The PDK used here is IHP SG13G2 with a modified .lib file: the timing, capacitance and power values were changed, while the .lef, .gds and wire RC files are unchanged. All results below are for the modified .lib, and differ from what the original PDK gives.

`src/rtl/jpeg_rle_vli_encoder.sv`:
```
// ----------------------------------------------------------------------------
// jpeg_rle_vli_encoder
//
// Entropy front-end of the JPEG encode path. Takes one 8x8 block of quantised
// DCT coefficients in zigzag order (64 per block), applies DC differential
// prediction, run-length codes the AC zeros (ZRL / EOB) and emits one
// Run/Size symbol with its VLI amplitude bits per output slot.
//
// Ports:
//   clk            clock
//   rst_n          asynchronous active-low reset
//   i_coeff_valid  coefficient present
//   o_coeff_ready  coefficient accepted when valid & ready
//   i_coeff_value  signed 12-bit coefficient; block position is implicit
//   i_dc_clear     with coefficient 0 only: use predictor 0 for this block
//   o_sym_valid    symbol present
//   i_sym_ready    downstream accepts the symbol
//   o_sym_rs       {run[3:0], size[3:0]}
//   o_sym_amp      VLI amplitude bits, LSB-aligned, size bits wide
//   o_sym_is_dc    symbol carries the DC difference
//   o_sym_last     final symbol of the block (EOB or coefficient 63)
// ----------------------------------------------------------------------------
module jpeg_rle_vli_encoder (
   input  logic               clk,
   input  logic               rst_n,
   input  logic               i_coeff_valid,
   output logic               o_coeff_ready,
   input  logic signed [11:0] i_coeff_value,
   input  logic               i_dc_clear,
   output logic               o_sym_valid,
   input  logic               i_sym_ready,
   output logic [7:0]         o_sym_rs,
   output logic [10:0]        o_sym_amp,
   output logic               o_sym_is_dc,
   output logic               o_sym_last
);

   localparam logic [0:0] S_IN  = 1'b0;
   localparam logic [0:0] S_ZRL = 1'b1;

   // Block state
   logic [0:0]         r_state;
   logic [5:0]         r_idx;
   logic [5:0]         r_run;
   logic signed [11:0] r_dc_pred;
   logic signed [11:0] r_pend_val;
   logic               r_pend_last;
   logic [1:0]         r_zrl_left;

   // Output register
   logic               r_sym_valid;
   logic [7:0]         r_sym_rs;
   logic [10:0]        r_sym_amp;
   logic               r_sym_is_dc;
   logic               r_sym_last;

   logic [0:0]         w_state_nxt;
   logic [5:0]         w_idx_nxt;
   logic [5:0]         w_run_nxt;
   logic signed [11:0] w_dc_pred_nxt;
   logic signed [11:0] w_pend_val_nxt;
   logic               w_pend_last_nxt;
   logic [1:0]         w_zrl_left_nxt;

   logic               w_out_free;
   logic               w_accept;
   logic signed [12:0] w_diff13;
   logic signed [11:0] w_dc_diff;
   logic signed [11:0] w_ac_clip;
   logic signed [11:0] w_enc_val;
   logic [10:0]        w_mag;
   logic [3:0]         w_size;
   logic [10:0]        w_amp_raw;
   logic [10:0]        w_amp;

   logic               w_emit;
   logic [7:0]         w_rs;
   logic [10:0]        w_amp_o;
   logic               w_is_dc;
   logic               w_last;

   // The output slot is free when empty or being drained this cycle.
   assign w_out_free    = ~r_sym_valid | i_sym_ready;
   assign o_coeff_ready = (r_state == S_IN) & w_out_free;
   assign w_accept      = i_coeff_valid & o_coeff_ready;

   // DC difference in 13 bits, saturated to +/-2047 so size never exceeds 11.
   assign w_diff13 = {i_coeff_value[11], i_coeff_value}
                   - (i_dc_clear ? 13'sd0 : {r_dc_pred[11], r_dc_pred});

   always_comb begin
      if (w_diff13 > 13'sd2047) begin
         w_dc_diff = 12'sd2047;
      end else if (w_diff13 < -13'sd2047) begin
         w_dc_diff = -12'sd2047;
      end else begin
         w_dc_diff = w_diff13[11:0];
      end
   end

   always_comb begin
      if (i_coeff_value > 12'sd1023) begin
         w_ac_clip = 12'sd1023;
      end else if (i_coeff_value < -12'sd1023) begin
         w_ac_clip = -12'sd1023;
      end else begin
         w_ac_clip = i_coeff_value;
      end
   end

   // One shared size/VLI encoder; the held value wins while draining ZRLs.
   always_comb begin
      if (r_state == S_ZRL) begin
         w_enc_val = r_pend_val;
      end else if (r_idx == 6'd0) begin
         w_enc_val = w_dc_diff;
      end else begin
         w_enc_val = w_ac_clip;
      end
   end

   // Magnitude fits 11 bits because -2048 can never reach the encoder.
   assign w_mag = w_enc_val[11] ? (~w_enc_val[10:0] + 11'd1) : w_enc_val[10:0];

   always_comb begin
      w_size = 4'd0;
      for (int i = 0; i < 11; i++) begin
         if (w_mag[i]) begin
            w_size = 4'(i + 1);
         end
      end
   end

   // Negative values send the low bits of v-1 (one's complement of |v|).
   assign w_amp_raw = w_enc_val[11] ? (w_enc_val[10:0] - 11'd1) : w_enc_val[10:0];
   assign w_amp     = w_amp_raw & ~(11'h7FF << w_size);

   always_comb begin
      w_state_nxt     = r_state;
      w_idx_nxt       = r_idx;
      w_run_nxt       = r_run;
      w_dc_pred_nxt   = r_dc_pred;
      w_pend_val_nxt  = r_pend_val;
      w_pend_last_nxt = r_pend_last;
      w_zrl_left_nxt  = r_zrl_left;
      w_emit          = 1'b0;
      w_rs            = 8'h00;
      w_amp_o         = 11'd0;
      w_is_dc         = 1'b0;
      w_last          = 1'b0;

      if (r_state == S_ZRL) begin
         if (w_out_free) begin
            w_emit = 1'b1;
            if (r_zrl_left != 2'd0) begin
               w_rs           = 8'hF0;
               w_zrl_left_nxt = r_zrl_left - 2'd1;
            end else begin
               w_rs        = {r_run[3:0], w_size};
               w_amp_o     = w_amp;
               w_last      = r_pend_last;
               w_run_nxt   = 6'd0;
               w_state_nxt = S_IN;
            end
         end
      end else if (w_accept) begin
         w_idx_nxt = r_idx + 6'd1;
         if (r_idx == 6'd0) begin
            w_emit        = 1'b1;
            w_rs          = {4'h0, w_size};
            w_amp_o       = w_amp;
            w_is_dc       = 1'b1;
            w_dc_pred_nxt = i_coeff_value;
            w_run_nxt     = 6'd0;
         end else if (w_ac_clip == 12'sd0) begin
            if (r_idx == 6'd63) begin
               // EOB; any trailing zero run is simply dropped.
               w_emit    = 1'b1;
               w_last    = 1'b1;
               w_run_nxt = 6'd0;
            end else begin
               w_run_nxt = r_run + 6'd1;
            end
         end else if (r_run < 6'd16) begin
            w_emit    = 1'b1;
            w_rs      = {r_run[3:0], w_size};
            w_amp_o   = w_amp;
            w_last    = (r_idx == 6'd63);
            w_run_nxt = 6'd0;
         end else begin
            // First ZRL goes out now; the rest plus the held value follow.
            w_emit          = 1'b1;
            w_rs            = 8'hF0;
            w_zrl_left_nxt  = r_run[5:4] - 2'd1;
            w_pend_val_nxt  = w_ac_clip;
            w_pend_last_nxt = (r_idx == 6'd63);
            w_state_nxt     = S_ZRL;
         end
      end
   end

   always_ff @(posedge clk or negedge rst_n) begin
      if (!rst_n) begin
         r_state     <= S_IN;
         r_idx       <= 6'd0;
         r_run       <= 6'd0;
         r_dc_pred   <= 12'sd0;
         r_pend_val  <= 12'sd0;
         r_pend_last <= 1'b0;
         r_zrl_left  <= 2'd0;
      end else begin
         r_state     <= w_state_nxt;
         r_idx       <= w_idx_nxt;
         r_run       <= w_run_nxt;
         r_dc_pred   <= w_dc_pred_nxt;
         r_pend_val  <= w_pend_val_nxt;
         r_pend_last <= w_pend_last_nxt;
         r_zrl_left  <= w_zrl_left_nxt;
      end
   end

   // Output register holds while stalled and reloads without a bubble.
   always_ff @(posedge clk or negedge rst_n) begin
      if (!rst_n) begin
         r_sym_valid <= 1'b0;
         r_sym_rs    <= 8'h00;
         r_sym_amp   <= 11'd0;
         r_sym_is_dc <= 1'b0;
         r_sym_last  <= 1'b0;
      end else if (w_out_free) begin
         r_sym_valid <= w_emit;
         if (w_emit) begin
            r_sym_rs    <= w_rs;
            r_sym_amp   <= w_amp_o;
            r_sym_is_dc <= w_is_dc;
            r_sym_last  <= w_last;
         end
      end
   end

   assign o_sym_valid = r_sym_valid;
   assign o_sym_rs    = r_sym_rs;
   assign o_sym_amp   = r_sym_amp;
   assign o_sym_is_dc = r_sym_is_dc;
   assign o_sym_last  = r_sym_last;

endmodule

```
`config.mk`:
```
export PLATFORM = ihp-sg13g2
export DESIGN_NAME = jpeg_rle_vli_encoder
export DESIGN_NICKNAME = d
export VERILOG_FILES = /design/src/rtl/jpeg_rle_vli_encoder.sv
export SDC_FILE = /design/constraint.sdc
export NUM_CORES = 1
export LEC_CHECK = 0
export ABC_AREA = 1
export BUFFER_PORTS_ARGS = -buffer_cell sg13g2_buf_1
export CELL_PAD_IN_SITES_DETAIL_PLACEMENT = 0
export CELL_PAD_IN_SITES_GLOBAL_PLACEMENT = 2
export CORE_UTILIZATION = 35
export CTS_CLUSTER_SIZE = 5
export DETAILED_ROUTE_END_ITERATION = 8
export LIB_FILES = /design/modified/sg13g2_stdcell_typ_1p20V_25C.lib
export PLACE_DENSITY = 0.82
export SYNTH_ARGS = -nofsm -noshare
export SYNTH_HDL_FRONTEND = slang
export SYNTH_SLANG_ARGS = --single-unit
```
`constraint.sdc`:
```
create_clock -name clk -period 2.6 [get_ports clk]
set_input_delay 0.13 -clock clk [delete_from_list [all_inputs] [get_ports clk]]
set_output_delay 0.13 -clock clk [all_outputs]
set_load 0.05 [all_outputs]
```
`ihp-sg13g2_excerpts/config.mk`:
```
# From ihp-sg13g2/config.mk (excerpt)
# The design's config.mk overrides what is set with ?=.
export DONT_USE_CELLS += \
sg13g2_lgcp_1 \
sg13g2_sighold \
sg13g2_slgcp_1 \
sg13g2_dfrbp_2
export CORE_MARGIN ?= 17.5
export PLACE_DENSITY ?= 0.65
export MIN_ROUTING_LAYER    ?= Metal2
export MAX_ROUTING_LAYER    ?= Metal5
```
`ihp-sg13g2_excerpts/tech.lef`:
```
# From ihp-sg13g2/lef/sg13g2_tech.lef (excerpt)
LAYER Metal1
  TYPE ROUTING ;
  DIRECTION HORIZONTAL ;
  PITCH 0.42 ;
  WIDTH 0.16 ;
END Metal1
LAYER Metal2
  TYPE ROUTING ;
  DIRECTION VERTICAL ;
  PITCH 0.48 ;
  WIDTH 0.20 ;
END Metal2
LAYER Metal3
  TYPE ROUTING ;
  DIRECTION HORIZONTAL ;
  PITCH 0.42 ;
  WIDTH 0.20 ;
END Metal3
LAYER Metal4
  TYPE ROUTING ;
  DIRECTION VERTICAL ;
  PITCH 0.48 ;
  WIDTH 0.20 ;
END Metal4
LAYER Metal5
  TYPE ROUTING ;
  DIRECTION HORIZONTAL ;
  PITCH 0.42 ;
  WIDTH 0.20 ;
END Metal5
# From ihp-sg13g2/lef/sg13g2_stdcell.lef (excerpt)
SITE CoreSite
  CLASS CORE ;
  SIZE 0.48 BY 3.78 ;
END CoreSite
```
`ihp-sg13g2_excerpts/setRC.tcl`:
```
# From ihp-sg13g2/setRC.tcl (excerpt)
# kohm/um and pF/um, for estimates until the routed wires are extracted.
set_layer_rc -layer Metal2 -resistance 2.53519E-03 -capacitance 1.69121E-04
set_layer_rc -layer Metal3 -resistance 1.54329E-03 -capacitance 1.82832E-04
set_layer_rc -layer Metal4 -resistance 6.31424E-04 -capacitance 1.66454E-04
set_layer_rc -layer Metal5 -resistance 6.84051E-04 -capacitance 8.57431E-05
set_wire_rc -signal -resistance 2.07259E-03 -capacitance 1.73072E-04
set_wire_rc -clock -resistance 2.48603E-03 -capacitance 1.44812E-04
```
`ihp-sg13g2_excerpts/modified/cells.lib`:
```
/* Modified .lib (not the original IHP SG13G2 values) */
/* Excerpt of the modified library that the flow read. Cells: for some kinds of gate, the type with
   the most total area after synthesis (run 1). Some cells of the worst setup path after layout (run
   1) are included. Some of that path's arcs have their delay table, with only the index points near
   the path's slews and loads. Where several tables fit an arc's edges, the slowest sets its delay;
   tables that set no delay on this path are left out. The other tables are samples, cut to their
   first index points. Everything else is left out. */
/* /design/modified/sg13g2_stdcell_typ_1p20V_25C.lib (modified) */
library (sg13g2_stdcell_typ_1p20V_25C) {
  delay_model : table_lookup;
  capacitive_load_unit (1,pf);
  leakage_power_unit : "1pW";
  time_unit : "1ns";
  voltage_unit : "1V";
  input_threshold_pct_fall : 50;
  input_threshold_pct_rise : 50;
  nom_voltage : 1.2;
  output_threshold_pct_fall : 50;
  output_threshold_pct_rise : 50;
  slew_lower_threshold_pct_fall : 20;
  slew_lower_threshold_pct_rise : 20;
  slew_upper_threshold_pct_fall : 80;
  slew_upper_threshold_pct_rise : 80;
  power_lut_template (POWER_7x7ds1) {
    variable_1 : input_transition_time;
    variable_2 : total_output_net_capacitance;
  }
  lu_table_template (TIMING_DELAY_7x7ds1) {
    variable_1 : input_net_transition;
    variable_2 : total_output_net_capacitance;
  }
  power_lut_template (passive_POWER_7x1ds1) {
    variable_1 : input_transition_time;
  }
  cell (sg13g2_a21oi_1) {
    area : 9.072;
    cell_leakage_power : 104.174;
    pin (Y) {
      direction : "output";
      function : "!((A1*A2)+B1)";
      max_capacitance : 0.3;
      timing () {
        related_pin : "A1";
        timing_sense : negative_unate;
        timing_type : combinational;
        cell_rise (TIMING_DELAY_7x7ds1) {
          index_1 ("0.0186, 0.0966, 0.174");
          index_2 ("0.001, 0.0234");
          values ( \
            "0.041281, 0.157259", \
            "0.0639301, 0.185823", \
            "0.0763282, 0.209838" \
          );
        }
      }
    }
    pin (A1) {
      direction : "input";
      capacitance : 0.00268239;
      rise_capacitance : 0.00265747;
      fall_capacitance : 0.00270731;
    }
    pin (A2) {
      direction : "input";
      capacitance : 0.00271405;
      rise_capacitance : 0.00275528;
      fall_capacitance : 0.00267281;
    }
    pin (B1) {
      direction : "input";
      capacitance : 0.00256168;
      rise_capacitance : 0.00262443;
      fall_capacitance : 0.00249893;
    }
  }
  cell (sg13g2_and2_1) {
    area : 9.072;
    cell_leakage_power : 132.106;
    pin (X) {
      direction : "output";
      function : "(A*B)";
      max_capacitance : 0.3;
      timing () {
        related_pin : "A";
        timing_sense : positive_unate;
        timing_type : combinational;
        cell_rise (TIMING_DELAY_7x7ds1) {
          index_1 ("0.0186, 0.0966");
          index_2 ("0.001, 0.0234, 0.039");
          values ( \
            "0.0941424, 0.191816, 0.253875", \
            "0.139852, 0.238908, 0.300858" \
          );
        }
      }
    }
    pin (A) {
      direction : "input";
      capacitance : 0.00185607;
      rise_capacitance : 0.00185739;
      fall_capacitance : 0.00185474;
    }
    pin (B) {
      direction : "input";
      capacitance : 0.00185137;
      rise_capacitance : 0.00189033;
      fall_capacitance : 0.0018124;
    }
  }
  cell (sg13g2_buf_1) {
    area : 7.2576;
    cell_leakage_power : 179.817;
    pin (X) {
      direction : "output";
      function : "A";
      max_capacitance : 0.3;
      timing () {
        related_pin : "A";
        timing_sense : positive_unate;
        timing_type : combinational;
        cell_rise (TIMING_DELAY_7x7ds1) {
          index_1 ("0.0186, 0.0966");
          index_2 ("0.001, 0.0234");
          values ( \
            "0.05318, 0.123387", \
            "0.0887825, 0.159674" \
          );
        }
      }
    }
    pin (A) {
      direction : "input";
      capacitance : 0.00217285;
      rise_capacitance : 0.00220102;
      fall_capacitance : 0.00214469;
    }
  }
  cell (sg13g2_dfrbpq_1) {
    area : 48.9888;
    cell_leakage_power : 474.78;
    pin (Q) {
      direction : "output";
      function : "IQ";
      max_capacitance : 0.3;
    }
    pin (CLK) {
      direction : "input";
      capacitance : 0.00202187;
      rise_capacitance : 0.00216763;
      fall_capacitance : 0.00185181;
      internal_power () {
        rise_power (passive_POWER_7x1ds1) {
          index_1 ("0.0186, 0.0966");
          values ( \
            "0.0112677, 0.0108737" \
          );
        }
      }
    }
    pin (D) {
      direction : "input";
      capacitance : 0.00103632;
      rise_capacitance : 0.00102896;
      fall_capacitance : 0.0010437;
    }
    pin (RESET_B) {
      direction : "input";
      capacitance : 0.00371326;
      rise_capacitance : 0.00372051;
      fall_capacitance : 0.00370722;
    }
    ff (IQ,IQN) {
      clear : "RESET_B'";
      clocked_on : "CLK";
      next_state : "D";
    }
  }
  cell (sg13g2_dfrbpq_2) {
    area : 50.8032;
    pin (Q) {
      direction : "output";
      function : "IQ";
      max_capacitance : 0.6;
      timing () {
        related_pin : "CLK";
        timing_sense : non_unate;
        timing_type : rising_edge;
        cell_fall (TIMING_DELAY_7x7ds1) {
          index_1 ("0.0186, 0.0966");
          index_2 ("0.001, 0.0468, 0.078");
          values ( \
            "0.16346, 0.224586, 0.258943", \
            "0.200286, 0.261341, 0.295736" \
          );
        }
      }
    }
    pin (CLK) {
      direction : "input";
      capacitance : 0.00202871;
      rise_capacitance : 0.00217472;
      fall_capacitance : 0.00185837;
    }
    pin (D) {
      direction : "input";
      capacitance : 0.00103899;
      rise_capacitance : 0.00103173;
      fall_capacitance : 0.00104627;
    }
    pin (RESET_B) {
      direction : "input";
      capacitance : 0.00374543;
      rise_capacitance : 0.00375299;
      fall_capacitance : 0.00373913;
    }
    ff (IQ,IQN) {
      clear : "RESET_B'";
      clocked_on : "CLK";
      next_state : "D";
    }
  }
  cell (sg13g2_inv_1) {
    area : 5.4432;
    cell_leakage_power : 78.124;
    pin (Y) {
      direction : "output";
      function : "!(A)";
      max_capacitance : 0.3;
    }
    pin (A) {
      direction : "input";
      capacitance : 0.00226529;
      rise_capacitance : 0.00230617;
      fall_capacitance : 0.00222441;
    }
  }
  cell (sg13g2_inv_4) {
    area : 10.8864;
    pin (Y) {
      direction : "output";
      function : "!(A)";
      max_capacitance : 1.2;
      timing () {
        related_pin : "A";
        timing_sense : negative_unate;
        timing_type : combinational;
        cell_rise (TIMING_DELAY_7x7ds1) {
          index_1 ("0.0186, 0.0966");
          index_2 ("0.001, 0.0936");
          values ( \
            "0.0168771, 0.0852537", \
            "0.0313767, 0.128092" \
          );
        }
      }
    }
    pin (A) {
      direction : "input";
      capacitance : 0.00886467;
      rise_capacitance : 0.00902362;
      fall_capacitance : 0.00870564;
    }
  }
  cell (sg13g2_mux2_1) {
    area : 18.144;
    cell_leakage_power : 234.022;
    pin (X) {
      direction : "output";
      function : "(!S*A0)+(S*A1)";
      max_capacitance : 0.3;
      timing () {
        related_pin : "A0";
        timing_sense : positive_unate;
        timing_type : combinational;
        cell_rise (TIMING_DELAY_7x7ds1) {
          index_1 ("0.0186, 0.0966, 0.174");
          index_2 ("0.001, 0.0234");
          values ( \
            "0.0668757, 0.126655", \
            "0.0969375, 0.156998", \
            "0.117394, 0.178211" \
          );
        }
      }
    }
    pin (A0) {
      direction : "input";
      capacitance : 0.00289177;
      rise_capacitance : 0.00293593;
      fall_capacitance : 0.0028476;
    }
    pin (A1) {
      direction : "input";
      capacitance : 0.00299999;
      rise_capacitance : 0.00304398;
      fall_capacitance : 0.00295601;
    }
    pin (S) {
      direction : "input";
      capacitance : 0.00525232;
      rise_capacitance : 0.00530045;
      fall_capacitance : 0.00520419;
    }
  }
  cell (sg13g2_nand2_1) {
    area : 7.2576;
    cell_leakage_power : 78.8082;
    pin (Y) {
      direction : "output";
      function : "!(A*B)";
      max_capacitance : 0.3;
      timing () {
        related_pin : "A";
        timing_sense : negative_unate;
        timing_type : combinational;
        cell_fall (TIMING_DELAY_7x7ds1) {
          index_1 ("0.0186, 0.0966");
          index_2 ("0.001, 0.0234");
          values ( \
            "0.0250239, 0.103038", \
            "0.0439329, 0.137447" \
          );
        }
      }
      internal_power () {
        related_pin : "B";
        rise_power (POWER_7x7ds1) {
          index_1 ("0.0186, 0.0966, 0.174");
          index_2 ("0.001, 0.0234, 0.039");
          values ( \
            "0.00126598, 0.00136173, 0.00134571", \
            "0.00116697, 0.00127338, 0.00127676", \
            "0.00124248, 0.00123336, 0.00125745" \
          );
        }
      }
    }
    pin (A) {
      direction : "input";
      capacitance : 0.0023376;
      rise_capacitance : 0.00237139;
      fall_capacitance : 0.00230382;
    }
    pin (B) {
      direction : "input";
      capacitance : 0.00241228;
      rise_capacitance : 0.00250778;
      fall_capacitance : 0.00231676;
    }
  }
  cell (sg13g2_nand3_1) {
    area : 9.072;
    pin (Y) {
      direction : "output";
      function : "!(A*B*C)";
      max_capacitance : 0.3;
      timing () {
        related_pin : "B";
        timing_sense : negative_unate;
        timing_type : combinational;
        cell_rise (TIMING_DELAY_7x7ds1) {
          index_1 ("0.0966, 0.174");
          index_2 ("0.001, 0.0234");
          values ( \
            "0.047349, 0.113231", \
            "0.0598681, 0.142266" \
          );
        }
        cell_fall (TIMING_DELAY_7x7ds1) {
          index_1 ("0.0186, 0.0966");
          index_2 ("0.001, 0.0234");
          values ( \
            "0.0442513, 0.156574", \
            "0.0658197, 0.185144" \
          );
        }
      }
    }
    pin (A) {
      direction : "input";
      capacitance : 0.00233261;
      rise_capacitance : 0.00236175;
      fall_capacitance : 0.00230348;
    }
    pin (B) {
      direction : "input";
      capacitance : 0.00243769;
      rise_capacitance : 0.00252308;
      fall_capacitance : 0.0023523;
    }
    pin (C) {
      direction : "input";
      capacitance : 0.00241313;
      rise_capacitance : 0.0025112;
      fall_capacitance : 0.00231505;
    }
  }
  cell (sg13g2_nor2_1) {
    area : 7.2576;
    cell_leakage_power : 145.945;
    pin (Y) {
      direction : "output";
      function : "!(A+B)";
      max_capacitance : 0.3;
    }
    pin (A) {
      direction : "input";
      capacitance : 0.00231092;
      rise_capacitance : 0.00228926;
      fall_capacitance : 0.00233258;
    }
    pin (B) {
      direction : "input";
      capacitance : 0.00221849;
      rise_capacitance : 0.00227451;
      fall_capacitance : 0.00216246;
    }
  }
  cell (sg13g2_nor2_2) {
    area : 10.8864;
    pin (Y) {
      direction : "output";
      function : "!(A+B)";
      max_capacitance : 0.3;
      timing () {
        related_pin : "A";
        timing_sense : negative_unate;
        timing_type : combinational;
        cell_rise (TIMING_DELAY_7x7ds1) {
          index_1 ("0.0966, 0.174");
          index_2 ("0.001, 0.0234");
          values ( \
            "0.080292, 0.175229", \
            "0.0954757, 0.205734" \
          );
        }
      }
    }
    pin (A) {
      direction : "input";
      capacitance : 0.00441052;
      rise_capacitance : 0.00437578;
      fall_capacitance : 0.00444527;
    }
    pin (B) {
      direction : "input";
      capacitance : 0.00425928;
      rise_capacitance : 0.00437085;
      fall_capacitance : 0.00414771;
    }
  }
  cell (sg13g2_o21ai_1) {
    area : 9.072;
    cell_leakage_power : 140.57;
    pin (Y) {
      direction : "output";
      function : "!((A1+A2)*B1)";
      max_capacitance : 0.3;
      timing () {
        related_pin : "B1";
        timing_sense : negative_unate;
        timing_type : combinational;
        when : "(!A1 * A2)";
        cell_rise (TIMING_DELAY_7x7ds1) {
          index_1 ("0.0186, 0.0966");
          index_2 ("0.001, 0.0234");
          values ( \
            "0.0256871, 0.101786", \
            "0.0489922, 0.144311" \
          );
        }
      }
      internal_power () {
        related_pin : "B1";
        rise_power (POWER_7x7ds1) {
          index_1 ("0.0186, 0.0966");
          index_2 ("0.001, 0.0234");
          values ( \
            "0.00113925, 0.00148473", \
            "0.00103608, 0.00132595" \
          );
        }
      }
    }
    pin (A1) {
      direction : "input";
      capacitance : 0.00273096;
      rise_capacitance : 0.00280599;
      fall_capacitance : 0.00265593;
    }
    pin (A2) {
      direction : "input";
      capacitance : 0.00270589;
      rise_capacitance : 0.00285731;
      fall_capacitance : 0.00255446;
    }
    pin (B1) {
      direction : "input";
      capacitance : 0.0025998;
      rise_capacitance : 0.00267269;
      fall_capacitance : 0.00252691;
    }
  }
  cell (sg13g2_xnor2_1) {
    area : 14.5152;
    cell_leakage_power : 204.505;
    pin (Y) {
      direction : "output";
      function : "!(A^B)";
      max_capacitance : 0.3;
      timing () {
        related_pin : "A";
        timing_sense : non_unate;
        timing_type : combinational;
        cell_rise (TIMING_DELAY_7x7ds1) {
          index_1 ("0.0186, 0.0966");
          index_2 ("0.001, 0.0234, 0.039");
          values ( \
            "0.0592917, 0.203192, 0.301218", \
            "0.0893122, 0.238255, 0.336678" \
          );
        }
      }
    }
    pin (A) {
      direction : "input";
      capacitance : 0.00505961;
      rise_capacitance : 0.00508948;
      fall_capacitance : 0.00502974;
    }
    pin (B) {
      direction : "input";
      capacitance : 0.00457948;
      rise_capacitance : 0.00459865;
      fall_capacitance : 0.00456031;
    }
  }
}
```
The following results are with the modified .lib, not the original.
Cells and area after synthesis (run 1), for the excerpt's cell types
{"cell_type": "dfrbpq_1", "n": 61, "area_um2": 2988.3}
{"cell_type": "nand2_1", "n": 189, "area_um2": 1371.7}
{"cell_type": "o21ai_1", "n": 68, "area_um2": 616.9}
{"cell_type": "inv_1", "n": 95, "area_um2": 517.1}
{"cell_type": "nand3_1", "n": 52, "area_um2": 471.7}
{"cell_type": "a21oi_1", "n": 34, "area_um2": 308.4}
{"cell_type": "nor2_1", "n": 21, "area_um2": 152.4}
{"cell_type": "xnor2_1", "n": 10, "area_um2": 145.2}
{"cell_type": "buf_1", "n": 13, "area_um2": 94.3}
{"cell_type": "inv_4", "n": 3, "area_um2": 32.7}
{"cell_type": "and2_1", "n": 3, "area_um2": 27.2}
{"cell_type": "nor2_2", "n": 2, "area_um2": 21.8}
{"cell_type": "mux2_1", "n": 1, "area_um2": 18.1}
{"cell_type": "types not in the excerpt (19)", "n": 91, "area_um2": 1052.2}
{"cell_type": "total", "n": 643, "area_um2": 7818.1}

Worst setup path after layout (run 1), arc by arc
Extracted parasitics: loads include the wires, and delays are computed at the effective capacitance, not at the whole load.
{"block": "layout_launch", "path_kind": "register to register", "launch_clk_at_ns": 0.3104}
{"cell_type": "dfrbpq_2", "arc": "CLK->Q", "edge_in_out": "rise->fall", "input_wire_delay_ns": 0.0000, "input_slew_ns": 0.0280, "load_cap_pF": 0.0124, "cell_delay_ns": 0.1831, "out_arrival_ns": 0.4935}
{"cell_type": "nand2_2", "arc": "B->Y", "edge_in_out": "fall->rise", "input_wire_delay_ns": 0.0002, "input_slew_ns": 0.0317, "load_cap_pF": 0.0083, "cell_delay_ns": 0.0329, "out_arrival_ns": 0.5266}
{"cell_type": "nand2_1", "arc": "A->Y", "edge_in_out": "rise->fall", "input_wire_delay_ns": 0.0001, "input_slew_ns": 0.0264, "load_cap_pF": 0.0050, "cell_delay_ns": 0.0412, "out_arrival_ns": 0.5679}
{"cell_type": "nand2_2", "arc": "B->Y", "edge_in_out": "fall->rise", "input_wire_delay_ns": 0.0000, "input_slew_ns": 0.0340, "load_cap_pF": 0.0073, "cell_delay_ns": 0.0323, "out_arrival_ns": 0.6003}
{"cell_type": "nand2_1", "arc": "A->Y", "edge_in_out": "rise->fall", "input_wire_delay_ns": 0.0001, "input_slew_ns": 0.0261, "load_cap_pF": 0.0053, "cell_delay_ns": 0.0420, "out_arrival_ns": 0.6423}
{"cell_type": "nand2_2", "arc": "A->Y", "edge_in_out": "fall->rise", "input_wire_delay_ns": 0.0000, "input_slew_ns": 0.0361, "load_cap_pF": 0.0118, "cell_delay_ns": 0.0344, "out_arrival_ns": 0.6767}
{"cell_type": "nand2_2", "arc": "B->Y", "edge_in_out": "rise->fall", "input_wire_delay_ns": 0.0001, "input_slew_ns": 0.0337, "load_cap_pF": 0.0052, "cell_delay_ns": 0.0394, "out_arrival_ns": 0.7162}
{"cell_type": "nand2_2", "arc": "A->Y", "edge_in_out": "fall->rise", "input_wire_delay_ns": 0.0000, "input_slew_ns": 0.0381, "load_cap_pF": 0.0114, "cell_delay_ns": 0.0344, "out_arrival_ns": 0.7507}
{"cell_type": "nand2_2", "arc": "A->Y", "edge_in_out": "rise->fall", "input_wire_delay_ns": 0.0001, "input_slew_ns": 0.0317, "load_cap_pF": 0.0090, "cell_delay_ns": 0.0410, "out_arrival_ns": 0.7918}
{"cell_type": "nand2_2", "arc": "A->Y", "edge_in_out": "fall->rise", "input_wire_delay_ns": 0.0001, "input_slew_ns": 0.0416, "load_cap_pF": 0.0059, "cell_delay_ns": 0.0280, "out_arrival_ns": 0.8199}
{"cell_type": "nand2_2", "arc": "A->Y", "edge_in_out": "rise->fall", "input_wire_delay_ns": 0.0000, "input_slew_ns": 0.0265, "load_cap_pF": 0.0145, "cell_delay_ns": 0.0499, "out_arrival_ns": 0.8698}
{"cell_type": "nand3_1", "arc": "A->Y", "edge_in_out": "fall->rise", "input_wire_delay_ns": 0.0001, "input_slew_ns": 0.0512, "load_cap_pF": 0.0114, "cell_delay_ns": 0.0570, "out_arrival_ns": 0.9269}
{"cell_type": "[... 10 more ...]"}
{"cell_type": "nand3_1", "arc": "B->Y", "edge_in_out": "rise->fall", "input_wire_delay_ns": 0.0001, "input_slew_ns": 0.0568, "load_cap_pF": 0.0150, "cell_delay_ns": 0.1270, "out_arrival_ns": 1.6546}
{"cell_type": "nor2_2", "arc": "A->Y", "edge_in_out": "fall->rise", "input_wire_delay_ns": 0.0001, "input_slew_ns": 0.1195, "load_cap_pF": 0.0081, "cell_delay_ns": 0.1163, "out_arrival_ns": 1.7710}
{"cell_type": "nand4_1", "arc": "A->Y", "edge_in_out": "rise->fall", "input_wire_delay_ns": 0.0001, "input_slew_ns": 0.0754, "load_cap_pF": 0.0165, "cell_delay_ns": 0.1693, "out_arrival_ns": 1.9404}
{"cell_type": "nor2b_2", "arc": "A->Y", "edge_in_out": "fall->rise", "input_wire_delay_ns": 0.0002, "input_slew_ns": 0.1754, "load_cap_pF": 0.0036, "cell_delay_ns": 0.0919, "out_arrival_ns": 2.0325}
{"cell_type": "nand4_1", "arc": "A->Y", "edge_in_out": "rise->fall", "input_wire_delay_ns": 0.0000, "input_slew_ns": 0.0757, "load_cap_pF": 0.0106, "cell_delay_ns": 0.1290, "out_arrival_ns": 2.1616}
{"cell_type": "nand3_1", "arc": "B->Y", "edge_in_out": "fall->rise", "input_wire_delay_ns": 0.0001, "input_slew_ns": 0.1292, "load_cap_pF": 0.0092, "cell_delay_ns": 0.0794, "out_arrival_ns": 2.2410}
{"cell_type": "nand2_2", "arc": "B->Y", "edge_in_out": "rise->fall", "input_wire_delay_ns": 0.0001, "input_slew_ns": 0.0591, "load_cap_pF": 0.0153, "cell_delay_ns": 0.0656, "out_arrival_ns": 2.3067}
{"cell_type": "inv_4", "arc": "A->Y", "edge_in_out": "fall->rise", "input_wire_delay_ns": 0.0002, "input_slew_ns": 0.0489, "load_cap_pF": 0.0097, "cell_delay_ns": 0.0300, "out_arrival_ns": 2.3368}
{"cell_type": "nand3_1", "arc": "A->Y", "edge_in_out": "rise->fall", "input_wire_delay_ns": 0.0000, "input_slew_ns": 0.0228, "load_cap_pF": 0.0153, "cell_delay_ns": 0.1099, "out_arrival_ns": 2.4467}
{"cell_type": "inv_2", "arc": "A->Y", "edge_in_out": "fall->rise", "input_wire_delay_ns": 0.0001, "input_slew_ns": 0.1218, "load_cap_pF": 0.0110, "cell_delay_ns": 0.0590, "out_arrival_ns": 2.5058}
{"cell_type": "nand3_1", "arc": "A->Y", "edge_in_out": "rise->fall", "input_wire_delay_ns": 0.0000, "input_slew_ns": 0.0463, "load_cap_pF": 0.0074, "cell_delay_ns": 0.0770, "out_arrival_ns": 2.5828}
{"cell_type": "o21ai_1", "arc": "B1->Y", "edge_in_out": "fall->rise", "input_wire_delay_ns": 0.0001, "input_slew_ns": 0.0804, "load_cap_pF": 0.0018, "cell_delay_ns": 0.0472, "out_arrival_ns": 2.6301}
{"block": "layout_capture", "t_arrival_ns": 2.6301, "required_ns": 2.7920, "slack_ns": 0.1619}

The following results are with the modified .lib, not the original.
==> flow_summary.ini, run 1 <==
[setup_path]
slowest_stage = dfrbpq_2
criticalPathCategory = reg -> reg
cpPeakStageDelay_ps = 180
start_kind = register
cp.required_ps = 2790
cp_max_fo = 6
endpoint_kind = register
crit_top_cell = nand2_2
cp.arrival_ps = 2630

[finish]
stdcell_count = 742
antenna_cells = 0
fin_nets = 758
drive_gt1_frac = 0.1159
final_util = 0.4199
area_delta_synth_final_pct = 17.80

[timing]
tightest_slew_ps = 251.5
hold_viol = 0
hold_ws_ps = 35.12
setup_viol = 0
finalClockSkew_ps = 18.86
drv_fanout = 1
maxSlewViolCount = 0
max_freq_mhz = 410.2
rsz0062_at_grt = yes
setup_ws_ps = 161.9
slew_headroom = 0.8997
period_share = 0.9377
period_needed_ps = 2438

[synthesis]
synth_compound_area_frac = 0.1460
muxShareOfSynthArea = 0.002321
ys_seq_area_frac = 0.3822
ys_seq_elements = 61
ys.flop_type = dfrbpq_1
synth_comb_area_leader = simple AND/OR/NAND/NOR gates
synth_nets = 660
synthCells = 643
yosys_warnings = 1
synthXorXnorAreaFrac = 0.02042
synth_top_area_cell = dfrbpq_1
synthSimpleGateAreaFrac = 0.3495
synth.area.top_cells = dfrbpq_1 38%, nand2_1 18%, o21ai_1 7.9%, inv_1 6.6%, nand3_1 6.0%
synth_top_area_frac = 0.3822
synth_cell_types = 32
syn-mean-instance-area_sq_um = 12.16
syn_area_sq_um = 7818

[flow_run]
cap_violations = 0

[clock_network]
htree_levels = 4
tritoncts = built
clk_latency_ps = 320
cts_buffers = 17
clock_path_buffers = 2
cts_num_sinks = 61
clkSlewWorstSetupHoldPaths_ps = 30
root_buffer = buf_8

[floorplan]
die_h_um = 184.5
start_util = 0.3564
rows = 39
io_pins = 40
coreArea_sq_um = 21940
die_area_sq_um = 34030
dieWidth_um = 184.5
taps = 0

[pwr]
leakagePower_nw = 1055
vdd_ir_drop_max_v = 0.01473
power_density_nw_per_um2 = 440.9

[global_routing]
antenna_found_initial = 0
gr-total-overflow = 0
track_usage = 0.06635
grt_pass1_wl_um = 25880
grt_pass1_vias = 4359
grt_max_degree = 17

[outcome]
violations = fanout limit
status = finished, violations left

[route]
routed_wl_um = 15860
wire_per_inst_um = 21.37
drt_first_pass_iters = 4
drtAntennaViolNets = 0
drt_iter0_drc = 216
routed_via_density = 5.720
drc_errors = 0
vias = 4244

[place]
portBuffers = 39
place_inst = 707
dp_slack_ps = -31.96
hpwl_um = 12860
place_congestion = 0.4871

[min_path]
min_path_type = in -> reg
==> critical path: cells and delay by family (launching register included) <==
family          cells  cell delay, ps
compound gates      3             220
buf+inv             3             130
flops               1             180
simple gates       27            1810
==> stage by stage <==
stage	setup TNS [ps]	total power (W)	area, sq um
global route	-818.1	0.004324	9210
finish	0	0.004061	9210
CTS	0	0.004049	9023
detailed placement	-82.69	0.002980	8252
floorplan	0	0.002666	7818
global placement	0	0.002962	8252
==> cells in the final DEF (no fill, tap or decap), types with 8 or more instances in the layout <==
master	netlist	final
xnor2_1	10	10
inv_1	95	91
buf_16	1	16
nand3_1	52	52
dfrbpq_1	61	58
nand2b_1	10	10
nor2_1	21	20
buf_1	13	96
nand2_2	21	33
inv_2	4	8
nand4_1	13	13
nand2_1	189	177
a21oi_1	34	31
o21ai_1	68	68
==> cell usage after synthesis, drive strengths merged, types with 7 or more instances <==
cell type,number
nand4,13
dfrbpq,61
xnor2,10
buf,18
nor2,23
nand3,52
inv,103
nand2,210
o21ai,68
a21o,7
a21oi,38
nand2b,14
==> worst paths after layout <==
path | from | end | slack [ps] | cells past startpoint
setup / recovery | r_dc_pred[1] | o_sym_rs[2] | 160 | 33
hold / removal | i_sym_ready | o_sym_valid | 40 | 4
setup reg to reg | r_dc_pred[1] | o_sym_rs[2] | 160 | 33
hold reg to reg | o_sym_amp[6] | o_sym_amp[6] | 260 | 2
max in group asynchronous | rst_n | r_run[3] | 1770 | 4
min in group asynchronous | rst_n | r_pend_val[9] | 90 | 1
==> logic make-up after synthesis <==
logic type	Yosys count
multiplexers	1
flip-flops	61
buffers and inverters	121
AND/OR/NAND/NOR	330
AO/OA/AOI/OAI	119
XOR/XNOR	11
==> cell type report <==
type / count / area [sq um]
Inverter: 103 / 604.2
Multi-Input combinational cell: 461 / 4115
Timing Repair Buffer: 97 / 725.8
Sequential cell: 61 / 2994
Clock buffer: 20 / 771.1
Fill cell: 1444 / 12730
==> layer usage <==
layer | share of wire | wire length (um) | track usage
Metal4 | 0.014 | 226 | 0
Metal3 | 0.47 | 7452 | 0.1091
Metal5 | 0 | 0 | 0
Metal2 | 0.52 | 8176 | 0.1615
==> power breakdown <==
part	internal (W)	switching, W
registers	0.00176	0.000103
clock network	0.000737	0.000316
logic	0.000340	0.000807
total	0.00283	0.00123
==> repair_timing <==
item,4_1_cts,5_1_grt
resized for setup,0,24
endpoints found under the hold margin,0,0
hold buffers,0,0
setup buffers,0,15
endpoints found under the setup margin,0,13
==> registers in the layout, summed over array words and instances (netlist names), 2 cells and up <==
signal,flops
r_dc_pred,12
o_sym_amp,11
r_pend_val,11
o_sym_rs,8
r_idx,6
r_run,6
r_zrl_left,2
Note: power is estimated with default switching activity, not from simulation.
==> inputs of run 2 (changes only) <==
clock period = 3.1 ns   (was 2.6 ns; I/O delays follow)
The following results are with the modified .lib, not the original.
==> run 2 against run 1 <==
The flow still finishes with violations (fanout limit). Largest cell class unchanged. Via count decreased by 2.6%. Highest routed layer unchanged. Worst hold slack improved by 17 ps. Setup slack improved by 340 ps. Critical path depth unchanged. Total power decreased by 17%. Non-clock buffer count decreased by 29. Combinational power decreased by 21%. Cell area decreased by 3.3%. Cell count decreased by 3.9%.
==> flow_summary.ini, run 2 (same netlist as run 1, synthesis figures left out) <==
[route]
drt_iter0_drc = 174
wl_metal2_um = 7844
wire_per_inst_um = 21.74
wl_metal3_um = 7437
routed_wl_um = 15500
drtAntennaViolNets = 0
dr_wl_metal4_um = 220
routed_via_density = 5.797
drt_first_pass_iters = 4
vias = 4133
drc_errors = 0

[clock_network]
clock_path_buffers = 2
root_buffer = buf_8
clkSlewWorstSetupHoldPaths_ps = 30
clk_latency_ps = 320
cts_buffers = 17
cts_num_sinks = 61
cts_setup_buffers = 0
htree_levels = 4
tritoncts = built
cts_hold_buf = 0
cts_resized = 0

[finish]
final_util = 0.4058
largest_register = r_dc_pred
fillers = 1445
layout_common_cells = 189 x nand2_1, 95 x inv_1, 71 x buf_1
area_delta_synth_final_pct = 13.85
fin_nets = 729
largest_register_ff_count = 12
multi_input_area_sq_um = 4052
final_common_cell = nand2_1
drive_gt1_frac = 0.08275
seqCellArea_sq_um = 2988
antenna_cells = 0

[setup_path]
reg2reg_to = o_sym_amp[1]
ff2ff_setup_slack_ps = 500
cpPeakStageDelay_ps = 210
crit_top_cell = nand2_1
slowest_stage = nand4_1
endpoint_kind = register
criticalPathCategory = reg -> reg
rr_worst_depth = 33
r2r-start = r_dc_pred[1]
cp_max_fo = 7
cp.required_ps = 3310
start_kind = register
cp.arrival_ps = 2800

[pwr]
netSwitchingFraction = 0.3004
clockPowerShare = 0.265
pwr-share-seq = 0.464
internal_power_w = 0.002348
combPwrFrac = 0.272
p_sw_w = 0.001009
leakagePower_nw = 1076
power_density_nw_per_um2 = 377.3
vdd_ir_drop_max_v = 0.008075

[global_routing]
track_usage = 0.06510
gr-total-overflow = 0
antenna_found_initial = 0
grt_max_degree = 17
grt_pass1_wl_um = 25680
grt_pass1_vias = 4385

[timing]
period_needed_ps = 2597
slew_headroom = 0.8771
setup_viol = 0
period_share = 0.8377
max_freq_mhz = 385.1
finalClockSkew_ps = 15.13
hold_viol = 0
maxSlewViolCount = 0
final.setup.tns_ps = 0
tightest_slew_ps = 308.0
drv_fanout = 1
rsz0062_at_grt = no

[min_path]
hp-start = i_sym_ready
hold_path_end = o_sym_valid
min_path_cells = 4
min_path_type = in -> reg

[outcome]
status = finished, violations left
violations = fanout limit

[floorplan]
io_pins = 40
start_util = 0.3564
taps = 0
dieWidth_um = 184.5
rows = 39
die_area_sq_um = 34030
coreArea_sq_um = 21940
die_h_um = 184.5

[flow_run]
cap_violations = 0

[place]
portBuffers = 39
place_congestion = 0.4823
hpwl_um = 12560
[run 2: cell types whose count changed in the layout (fill, tap and decap cells not counted), moves of 4 or more]
cell	before	now
buf_1	96	71
nand2_1	177	189
nand2_2	33	21
inv_1	91	95
inv_2	8	4
[run 2: worst max-delay path by stage]
stage	from	to	slack (ps)	depth (start not counted)
final	r_dc_pred[1]	o_sym_amp[1]	500	33
after floorplan	i_dc_clear	o_sym_amp[1]	920	36
after global placement	i_dc_clear	o_sym_amp[1]	370	34
after detailed placement	i_dc_clear	o_sym_amp[1]	320	33
after global routing	r_dc_pred[1]	o_sym_amp[1]	140	33
after CTS	r_dc_pred[1]	o_sym_amp[1]	500	33
[run 2: final cells by class]
class,count,area share
multi-input cells,461,0.4552
inverters,103,0.06706
flip-flops and latches,61,0.3357
clock buffers,20,0.08663
repair buffers,68,0.05544
[run 2: power by group through the flow]
stage	clock network [W]	registers, W	logic (W)
after floorplan	0	0.00170	0.000534
after global placement	0	0.00156	0.000914
after detailed placement	0	0.00157	0.000918
after CTS	0.000909	0.00156	0.000923
after global routing	0.000946	0.00158	0.00105
final	0.000888	0.00156	0.000913
[run 2: per-stage QoR]
step | hold WS [ps] | instance area (sq um) | power, W | setup WS [ps] | std cells
2_1_floorplan | 247.2 | 7818 | 0.002236 | 917.5 | 643
3_3_place_gp | 252.2 | 8130 | 0.002475 | 366.3 | 693
3_5_place_dp | 257.1 | 8130 | 0.002487 | 315.3 | 693
4_1_cts | 30.72 | 8901 | 0.003392 | 497.0 | 713
5_1_grt | 36.66 | 8901 | 0.003576 | 143.3 | 713
6_report | 52.59 | 8901 | 0.003358 | 503.3 | 713
[run 2: layer usage]
metal / part of all wire / vias to the layer above / GRT usage
Metal5: 0 / - / 0
Metal4: 0.014 / 0 / 0
Metal3: 0.48 / 42 / 0.1106
Metal2: 0.51 / 1851 / 0.1539
Metal1: - / 2240 / -
[run 2: worst max-delay path: cells and delay by family (launching register included)]
family,cells,cell delay (ps)
xor gates and xnor gates,1,120
DFF,1,180
buffers and inverters,1,60
AOI/OAI and AO/OA,4,310
and+or+nand+nor,27,1850
==> inputs of run 3 (changes only) <==
ABC_AREA = 0   (was 1)
clock period = 2.38 ns   (was 3.1 ns; I/O delays follow)
The following results are with the modified .lib, not the original.
==> run 3 against run 2 <==
The run ends with fanout limit, setup timing unresolved. Clock-buffer cell count is the same. Cell area grew 37%. Sequential share of layout area shrank 9.1 points. Largest cell class unchanged. Routed wire length grew 50%. Clock power grew 32%. Combinational power grew 100%. Non-clock buffer count grew 232. Setup slack lost 580 ps. Clock skew grew 4.6 ps. Worst hold slack lost 17 ps. Global-route usage grew 1.4 points.
==> flow_summary.ini, run 3 <==
[outcome]
status = finished, violations left
violations = fanout limit, setup timing

[finish]
area_delta_synth_final_pct = 27.13
drive_gt1_frac = 0.1004
final_area_sq_um = 12230
layout_common_cells = 268 x buf_1, 79 x o21ai_1, 74 x nand2_1
seqCellArea_sq_um = 2994
fin_nets = 1002
multi_input_area_sq_um = 5958
final_common_cell = buf_1
fillers = 1708
final_util = 0.4555
largest_register_ff_count = 12
largest_register = r_dc_pred
antenna_cells = 0

[flow_run]
cap_violations = 0

[floorplan]
die_area_sq_um = 40300
io_pins = 40
start_util = 0.3583
dieWidth_um = 200.8
coreArea_sq_um = 26840
rows = 43
die_h_um = 200.8
taps = 0

[synthesis]
ys_seq_elements = 61
syn-mean-instance-area_sq_um = 13.07
synth_top_area_frac = 0.3108
synth_common_cells = 79 x o21ai_1, 75 x nand2_1, 62 x nor2_1
ys.flop_type = dfrbpq_1
yosys_warnings = 1
synth.area.top_cells = dfrbpq_1 31%, o21ai_1 7.5%, nand2_1 5.7%, nor2_1 4.7%, a21o_1 3.8%
synth_top_area_cell = dfrbpq_1
synth.most_common_cell = o21ai_1
synth_nets = 753
synthCells = 736
ys_seq_area_frac = 0.3108
syn_area_sq_um = 9616
synth_cell_types = 37

[timing]
setup_viol = 11
setup_ws_ps = -72.62
tightest_slew_ps = 350.2
max_freq_mhz = 407.7
period_needed_ps = 2453
maxSlewViolCount = 0
rsz0062_at_grt = yes
drv_fanout = 1
slew_headroom = 0.8603
period_share = 1.031
finalClockSkew_ps = 19.78
hold_viol = 0

[place]
placed_cell_area_sq_um = 11050
dp_slack_ps = -251.7
hpwl_um = 18640
portBuffers = 39
place_congestion = 0.4685

[global_routing]
grt_pass1_vias = 6078
grt_max_degree = 17
grt_pass1_wl_um = 37430
antenna_found_initial = 0
gr-total-overflow = 0
track_usage = 0.07890

[route]
wire_per_inst_um = 23.56
routed_via_density = 6.057
drc_errors = 0
vias = 5972
drtAntennaViolNets = 0
routed_wl_um = 23230
drt_first_pass_iters = 4
drt_iter0_drc = 294

[setup_path]
cp_cell_sequence = nor2b_2 -> buf_1 -> a221oi_1 -> buf_2 -> nor4_2 -> nor2_2 -> a221oi_1 -> buf_2 -> or2_1 -> buf_1 -> a21o_1 -> nor3_1 -> a221oi_1 -> and4_1 -> a22oi_1 -> o21ai_1 -> o21ai_1 -> a22oi_1
cpPeakStageDelay_ps = 250
cp.required_ps = 2570
criticalPathCategory = reg -> reg
crit_top_cell = a221oi_1
start_kind = register
slowest_stage = and4_1
cp_max_fo = 5
cp.arrival_ps = 2640
endpoint_kind = register

[pwr]
power_density_nw_per_um2 = 394.1
leakagePower_nw = 1243
vdd_ir_drop_max_v = 0.005251
p_total_w = 0.004819

[clock_network]
cts_buffers = 17
tritoncts = built
clk_latency_ps = 320
cts_num_sinks = 61
clkSlewWorstSetupHoldPaths_ps = 30
htree_levels = 4
root_buffer = buf_8
cts_hold_buf = 0
clock_path_buffers = 2

[min_path]
min_path_type = in -> reg
## run 3: power by group
group          switching, W  internal, W  total, W
sequential         0.000105      0.00172   0.00183
clock              0.000360     0.000806   0.00117
combinational       0.00105     0.000774   0.00183
## run 3: layout make-up
cell class,count,area share
inverter,28,0.01262
multi-input combinational,577,0.4874
timing repair buffer,300,0.1920
sequential,61,0.2449
clock buffer,20,0.06308
## run 3: final timing paths
kind                               from             to  slack [ps]  cells past startpoint
setup / recovery           r_dc_pred[0]   o_sym_amp[8]         -70                     18
hold / removal              i_sym_ready    o_sym_valid          40                      3
setup reg to reg           r_dc_pred[0]   o_sym_amp[8]         -70                     18
hold reg to reg            o_sym_amp[7]   o_sym_amp[7]         260                      2
max in group asynchronous         rst_n  r_pend_val[7]        1540                      3
min in group asynchronous         rst_n   r_dc_pred[2]         240                      1
## run 3: per-stage QoR
| stage | TNS (ps) | hold slack, ps | instances |
|---|---|---|---|
| finish | -478.6 | 35.75 | 986 |
| global route | -3041 | 12.90 | 986 |
| CTS | 0 | 1.549 | 973 |
| detailed placement | -2511 | 253.6 | 939 |
| global placement | -1568 | 249.0 | 939 |
| floorplan | -217.2 | 214.1 | 736 |
## run 3: cells by family after synthesis
family,share of synthesized area
and+or+nand+nor,0.3180
AOI/OAI and AO/OA,0.2090
buffers and inverters,0.08756
DFF,0.3108
xor gates and xnor gates,0.04831
muxes,0.02642
## run 3: timing repair
item                       CTS  global route
setup buffers               14            15
pin swaps                   23            29
gates cloned                 0             0
resized for setup           19            21
setup endpoints to repair   13            13
## run 3: critical path: cells and delay by family (launching register included)
family,cells,cell delay (ps)
AOI/OAI and AO/OA,8,870
buffers and inverters,4,420
DFF,1,180
and+or+nand+nor,6,850
## run 3: layer usage
layer / GRT usage / up-vias / routed length (um) / share of wire
Metal5: 0 / - / 5 / 0.00022
Metal4: 0.002323 / 4 / 648 / 0.028
Metal3: 0.1273 / 122 / 10280 / 0.44
Metal2: 0.1926 / 2737 / 12290 / 0.53
Metal1: - / 3109 / - / -
